--- src/rtl/dmem_arbiter.sv ---
// Two-requester (CPU / DMA) arbiter in front of a single-port data memory.
// Round-robin grant, latched command, fixed IDLE -> ACCESS -> RESP sequence.
module dmem_arbiter #(
    parameter int ADDR_W = 64,
    parameter int DATA_W = 64
) (
    input  logic              clk,
    input  logic              reset,

    input  logic              cpu_req,
    input  logic              cpu_we,
    input  logic [ADDR_W-1:0] cpu_addr,
    input  logic [DATA_W-1:0] cpu_wdata,
    output logic              cpu_ack,
    output logic [DATA_W-1:0] cpu_rdata,

    input  logic              dma_req,
    input  logic              dma_we,
    input  logic [ADDR_W-1:0] dma_addr,
    input  logic [DATA_W-1:0] dma_wdata,
    output logic              dma_ack,
    output logic [DATA_W-1:0] dma_rdata,

    output logic              mem_memWrite,
    output logic              mem_memRead,
    output logic [ADDR_W-1:0] mem_address,
    output logic [DATA_W-1:0] mem_writeData,
    input  logic [DATA_W-1:0] mem_readData,

    output logic              busy,
    output logic              grant_dma
);

    typedef enum logic [1:0] {
        IDLE   = 2'd0,
        ACCESS = 2'd1,
        RESP   = 2'd2
    } state_t;

    state_t              state_q, state_d;
    logic                we_q, we_d;
    logic [ADDR_W-1:0]   addr_q, addr_d;
    logic [DATA_W-1:0]   wdata_q, wdata_d;
    logic [DATA_W-1:0]   rdata_q, rdata_d;
    logic                grant_dma_q, grant_dma_d;
    logic                last_dma_q, last_dma_d;
    logic                sel_dma;

    // On a tie the requester that did not win last time gets the slot.
    assign sel_dma = dma_req && (!cpu_req || !last_dma_q);

    always_comb begin
        state_d     = state_q;
        we_d        = we_q;
        addr_d      = addr_q;
        wdata_d     = wdata_q;
        rdata_d     = rdata_q;
        grant_dma_d = grant_dma_q;
        last_dma_d  = last_dma_q;
        case (state_q)
            IDLE: begin
                if (cpu_req || dma_req) begin
                    grant_dma_d = sel_dma;
                    last_dma_d  = sel_dma;
                    we_d        = sel_dma ? dma_we    : cpu_we;
                    addr_d      = sel_dma ? dma_addr  : cpu_addr;
                    wdata_d     = sel_dma ? dma_wdata : cpu_wdata;
                    state_d     = ACCESS;
                end
            end
            ACCESS: begin
                if (!we_q) begin
                    rdata_d = mem_readData;
                end
                state_d = RESP;
            end
            RESP:    state_d = IDLE;
            default: state_d = IDLE;
        endcase
    end

    always_ff @(posedge clk or posedge reset) begin
        if (reset) begin
            state_q     <= IDLE;
            we_q        <= 1'b0;
            addr_q      <= '0;
            wdata_q     <= '0;
            rdata_q     <= '0;
            grant_dma_q <= 1'b0;
            last_dma_q  <= 1'b1;
        end else begin
            state_q     <= state_d;
            we_q        <= we_d;
            addr_q      <= addr_d;
            wdata_q     <= wdata_d;
            rdata_q     <= rdata_d;
            grant_dma_q <= grant_dma_d;
            last_dma_q  <= last_dma_d;
        end
    end

    // Outputs decode straight from state so reset silences them at once.
    assign mem_memWrite  = (state_q == ACCESS) &&  we_q;
    assign mem_memRead   = (state_q == ACCESS) && !we_q;
    assign mem_address   = addr_q;
    assign mem_writeData = wdata_q;

    assign cpu_ack   = (state_q == RESP) && !grant_dma_q;
    assign dma_ack   = (state_q == RESP) &&  grant_dma_q;
    assign cpu_rdata = (cpu_ack && !we_q) ? rdata_q : '0;
    assign dma_rdata = (dma_ack && !we_q) ? rdata_q : '0;

    assign busy      = (state_q != IDLE);
    assign grant_dma = grant_dma_q;

endmodule

--- config.mk ---
export PLATFORM = ihp-sg13g2
export DESIGN_NAME = dmem_arbiter
export DESIGN_NICKNAME = d
export VERILOG_FILES = /design/src/rtl/dmem_arbiter.sv
export SDC_FILE = /design/constraint.sdc
export NUM_CORES = 1
export LEC_CHECK = 0
export ABC_AREA = 1
export BUFFER_PORTS_ARGS = -buffer_cell sg13g2_buf_2
export CAP_MARGIN = 20
export CORE_UTILIZATION = 35
export CTS_CLUSTER_DIAMETER = 60
export DETAILED_ROUTE_END_ITERATION = 12
export GPL_ROUTABILITY_DRIVEN = 0
export PLACE_DENSITY = 0.63
export RECOVER_POWER = 25
export SYNTH_ARGS = -nofsm -noshare
export SYNTH_HDL_FRONTEND = slang
export SYNTH_SLANG_ARGS = --single-unit
--- constraint.sdc ---
create_clock -name clk -period 3.9 [get_ports clk]
set_input_delay 0 -clock clk [delete_from_list [all_inputs] [get_ports clk]]
set_output_delay 0 -clock clk [all_outputs]
set_load 0.1 [all_outputs]
# Yosys cells after proc, flatten, opt, wreduce, memory -nomap -nowiden
# Cells that the tools add are included.
word_totals:
  reg_bits: 197
  inputBits: 326
classes:
  n_eq_ne: 3
  mux: 7
  bitwise: 1
  reduce_logical: 17
ops:
  columns: ["operator", "count"]
  rows:
  - ["two-way mux 64 bit", 4]
  - ["logical AND 1 bit", 7]
  - ["logical NOT 1 bit", 4]
  - ["case mux 2 bit (2 select lines)", 1]
  - ["AND reduction 2 bit", 2]
  - ["equality test 2 x 1 -> 1 bit (second input constant)", 1]
  - ["equality test 2 bit (second input constant)", 1]
  - ["logical NOT 2 bit", 1]
  - ["logical OR 1 bit", 2]
  - ["two-way mux 2 bit", 1]
  - ["!= test 2 bit (second input constant)", 1]
  - ["nonzero test 2 bit", 1]
  - ["two-way mux 1 bit", 1]
  - ["NOT 1 bit", 1]

# Depth between registers and ports, before layout
logic_depth:
  word_depth: 4
  mapped_depth: 9
  ltp_nobuf: 6

# Least setup slack after synthesis
# OpenSTA, ideal clock, no wires.
synth_timing:
  path_kind: "register to output"
  from: "reg grant_dma_q (netlist: grant_dma)"
  to: "out cpu_rdata[10]"
  arrival_ps: 2018
  required_time_ps: 3900
  path_slack_ps: 1882
  stages_incl_launch_ff: 6
  path_buffers: 2
  cell_sequence: "dfrbpq_1 -> nor3_2 -> nand2_1 -> buf_2 -> buf_4 -> nor2_1"
synth_between:
  elab_chain_len: 4
synth_lines:
  columns: ["item", "line_no", "text"]
  rows:
  - ["from (decl)", "45", "logic grant_dma_q, grant_dma_d;"]
  - ["from (signal assigned)", "97", "grant_dma_q <= grant_dma_d;"]
  - ["logical NOT 1 bit", "108", "assign cpu_ack = (state_q == RESP) && !grant_dma_q;"]
  - ["logical AND 1 bit", "108", null]
  - ["named net cpu_ack", "14", "output logic cpu_ack,"]
  - ["logical AND 1 bit", "110", "assign cpu_rdata = (cpu_ack && !we_q) ? rdata_q : '0;"]
  - ["two-way mux 64 bit", "110", null]
  - ["to (decl)", "15", "output logic [DATA_W-1:0] cpu_rdata,"]
# The timed path passes the listed nets, and every way through them passes these cells.

# Worst setup path after layout
layout_timing:
  from: "in cpu_req"
  to: "reg wdata_q[60] (netlist: mem_writeData[60])"
layout_between:
  elab_chain_len: 4
layout_lines:
  columns: ["item", "line_no", "text"]
  rows:
  - ["from (decl)", "10", "input logic cpu_req,"]
  - ["logical NOT 1 bit", "50", "assign sel_dma = dma_req && (!cpu_req || !last_dma_q);"]
  - ["logical OR 1 bit", "50", null]
  - ["logical AND 1 bit", "50", null]
  - ["two-way mux 64 bit", "67", "wdata_d = sel_dma ? dma_wdata : cpu_wdata;"]
  - ["to (signal assigned)", "95", "wdata_q <= wdata_d;"]
  - ["to (decl)", "43", "logic [DATA_W-1:0] wdata_q, wdata_d;"]
# Several ways; a longest one is shown, not always the timed one.
# A chain may end at the register's enable or synchronous reset.

==> results.md <==
- Synth Cell Area: 19,000 um2
- Clock slew seen by the registers of the worst setup and hold paths: 0.03 ns
- Failing checks: max-fanout violations
- Max-slew violation count: 0
- Most frequent cells in the layout: 550 x buf_2, 325 x dlygate4sd3_1, 259 x nand3_1, 231 x buf_1, 197 x dfrbpq_1
- H-tree Lvls: 5
- Clk sinks: 197
- GR peak layer: Metal2
- Die width: 268 um
- Max Clk Rate: 383 MHz
- # rows: 61
- Layout Utilization: 57.3%
- Yosys reg bits: 197
- Vias per Instance: 5.74
- Pint: 0.00746 W
- Synth Area per Inst: 16.2 um2
- Die area: 71,800 um2
- ANT nets after route: 0
- Switching power: 0.00579 W
- N_diodes: 0
- CP Launch Type: primary input
- Max Cap Viol: 0
- CTS tree: done
- CTS max path bufs: 3
- Place WS: 1.89 ns
- Worst-Margin Slew: 0.459 ns
- Worst skew pair latency: 0.37 ns
- Combinational Power Share: 52.4%
- Post-route DRC violation count: 0
- Min Clock Period, post-route: 2.61 ns
- DR vias: 12,700
- Switching Fraction: 43.7%
- Total CTS buffers: 49
- Final #Nets: 2,541
- Detailed Routing Iterations Pass 1: 4
- Worst slew margin: 81.7%
- Setup_tns: 0 ns
- Tap cells: 0
- Final hold vios: 0
- Clock share of power: 14.1%
- R2R setup slack: 1.45 ns
- Total GRT Usage: 12.3%
- Vias in the first global route: 13,200
- Number of port buffers: 587
- Yosys cell types: 20
- Number of setup violations in the final report: 0
- Post-route worst setup slack: 1.29 ns
- Register share of total power: 33.5%
- Filler cells: 2,829
- Max IR drop VDD: 9.00 mV
- Antenna violations before repair: 0
- Metal2 GRT Util: 29.1%
- Die Span Y: 268 um
- RSZ-0062 raised after global routing: false
- Root Driver: buf_8
- WP data arrival: 2.86 ns
- GR Overflow Total: 0
- Crit end category: flop
- WS Path Type: primary input to flop
- Largest net degree at the start of global routing: 17
- P&R area growth vs syn: 61.6%
- Tightest Hold Check Type: primary input to flop
- First-pass GRT wire length: 102,000 um
- Share of layout cells above drive strength 1: 31.5%
- Worst Path Required: 4.15 ns
- Seq/Total Area, Yosys: 50.8%
- Max-fanout violation count: 1
- Metal3 Resource Use GR: 20.3%
- Period utilisation layout: 66.9%
- Drt total wl: 69,300 um
- Power per Cell Area: 431 nW/um2
- Routing usage on Metal4: 0.772%
- Syn Inst Count: 1,173
- Post-CTS Setup Bufs: 0
- Hold WS: 0.175 ns
- WL/cell: 31.3 um
- Core Region: 53,600 um2
- Post-CTS Resized: 0
- Net Count, Synth: 1,499
- Hpwl dp: 52,700 um
- Hold_buf cts: 325
- Most common cell after layout, fill and taps aside: buf_2
- Status: finished, violations left
- Crit-path max FO: 8
- DRC marker count from the first detailed-route iteration: 768
- Skew final: 0.00619 ns
- Synth warn: 1
- Initial Util: 35.5%
- I/O pin count: 588
- Leak: 1720 nW
==> per-layer routing <==
metal | vias up | wire length (um)
Metal4 | 0 | 3510
Metal3 | 511 | 32500
Metal2 | 5975 | 33400
Metal1 | 6236 | -
Metal5 | - | 0
==> sequential cells by signal (all words and copies together), names as in the netlist <==
| register | cells |
|---|---|
| grant_dma | 1 |
| last_dma_q | 1 |
| mem_address | 64 |
| mem_writeData | 64 |
| rdata_q | 64 |
| state_q | 2 |
| we_q | 1 |
==> path summary, 6_finish.rpt <==
kind,start,end,cells after the start
max reg2reg,state_q[1],mem_writeData[60],12
min reg2reg,rdata_q[25],rdata_q[25],2
max,cpu_req,mem_writeData[60],14
min,mem_readData[31],rdata_q[31],4
min in group asynchronous,reset,rdata_q[41],3
max in group asynchronous,reset,grant_dma,6
==> power by group through the flow <==
stage	Sequential, W	Combinational (W)	Clock [W]
after floorplan	0.00659	0.00259	0
after global placement	0.00443	0.00577	0
after detailed placement	0.00445	0.00583	0
after CTS	0.00444	0.00688	0.00189
after global routing	0.00450	0.00729	0.00198
final	0.00444	0.00694	0.00187
==> through the flow <==
step | power (W) | area, um2 | instances
finish | 0.0132 | 30700 | 2218
floorplan | 0.00918 | 19000 | 1173
detailed placement | 0.0103 | 23900 | 1839
global route | 0.0138 | 30700 | 2218
global placement | 0.0102 | 23900 | 1839
CTS | 0.0132 | 30800 | 2218
==> area by class of cell <==
cell class              instances  area (um2)  share of cell area [%]
repair buffers               1106       12000                    39.0
flip-flops and latches        197        9650                    31.4
multi-input cells             789        7140                    23.2
clock buffers                  49        1500                    4.90
inverters                      72         414                    1.35
clock inverters                 5        27.2                  0.0886
==> logic make-up after synthesis <==
| family | synth area share (%) |
|---|---|
| AND/OR/NAND/NOR | 34.4 |
| AO/OA/AOI/OAI | 3.15 |
| buffers and inverters | 11.6 |
| flip-flops | 50.8 |
==> cell usage after synthesis <==
cell type,n,area share (%)
a21oi_1,64,3.1
buf_2,54,2.6
nor3_1,1,0.048
buf_1,14,0.53
buf_8,20,2.5
buf_4,16,1.2
inv_1,68,1.9
buf_16,11,2.6
nand4_1,129,7.4
nor2_1,193,7.4
nand2_2,93,5.3
inv_4,1,0.057
inv_8,1,0.095
dfrbpq_1,197,51
nand2_1,44,1.7
nor2_2,3,0.17
nor3_2,1,0.086
nand3_1,259,12
o21ai_1,2,0.095
inv_2,2,0.076
==> worst max-delay path, stage by stage <==
cell and delay (ns):
dlygate4sd3_1 0.36, buf_2 0.09, nor2_1 0.03, dlygate4sd3_1 0.38
nor2_2 0.19, buf_1 0.23, buf_1 0.20, buf_1 0.20
buf_1 0.19, buf_1 0.22, buf_1 0.20, nand3_1 0.13
nand3_1 0.07, dlygate4sd3_1 0.38
Power figures use the tool's default switching activity.
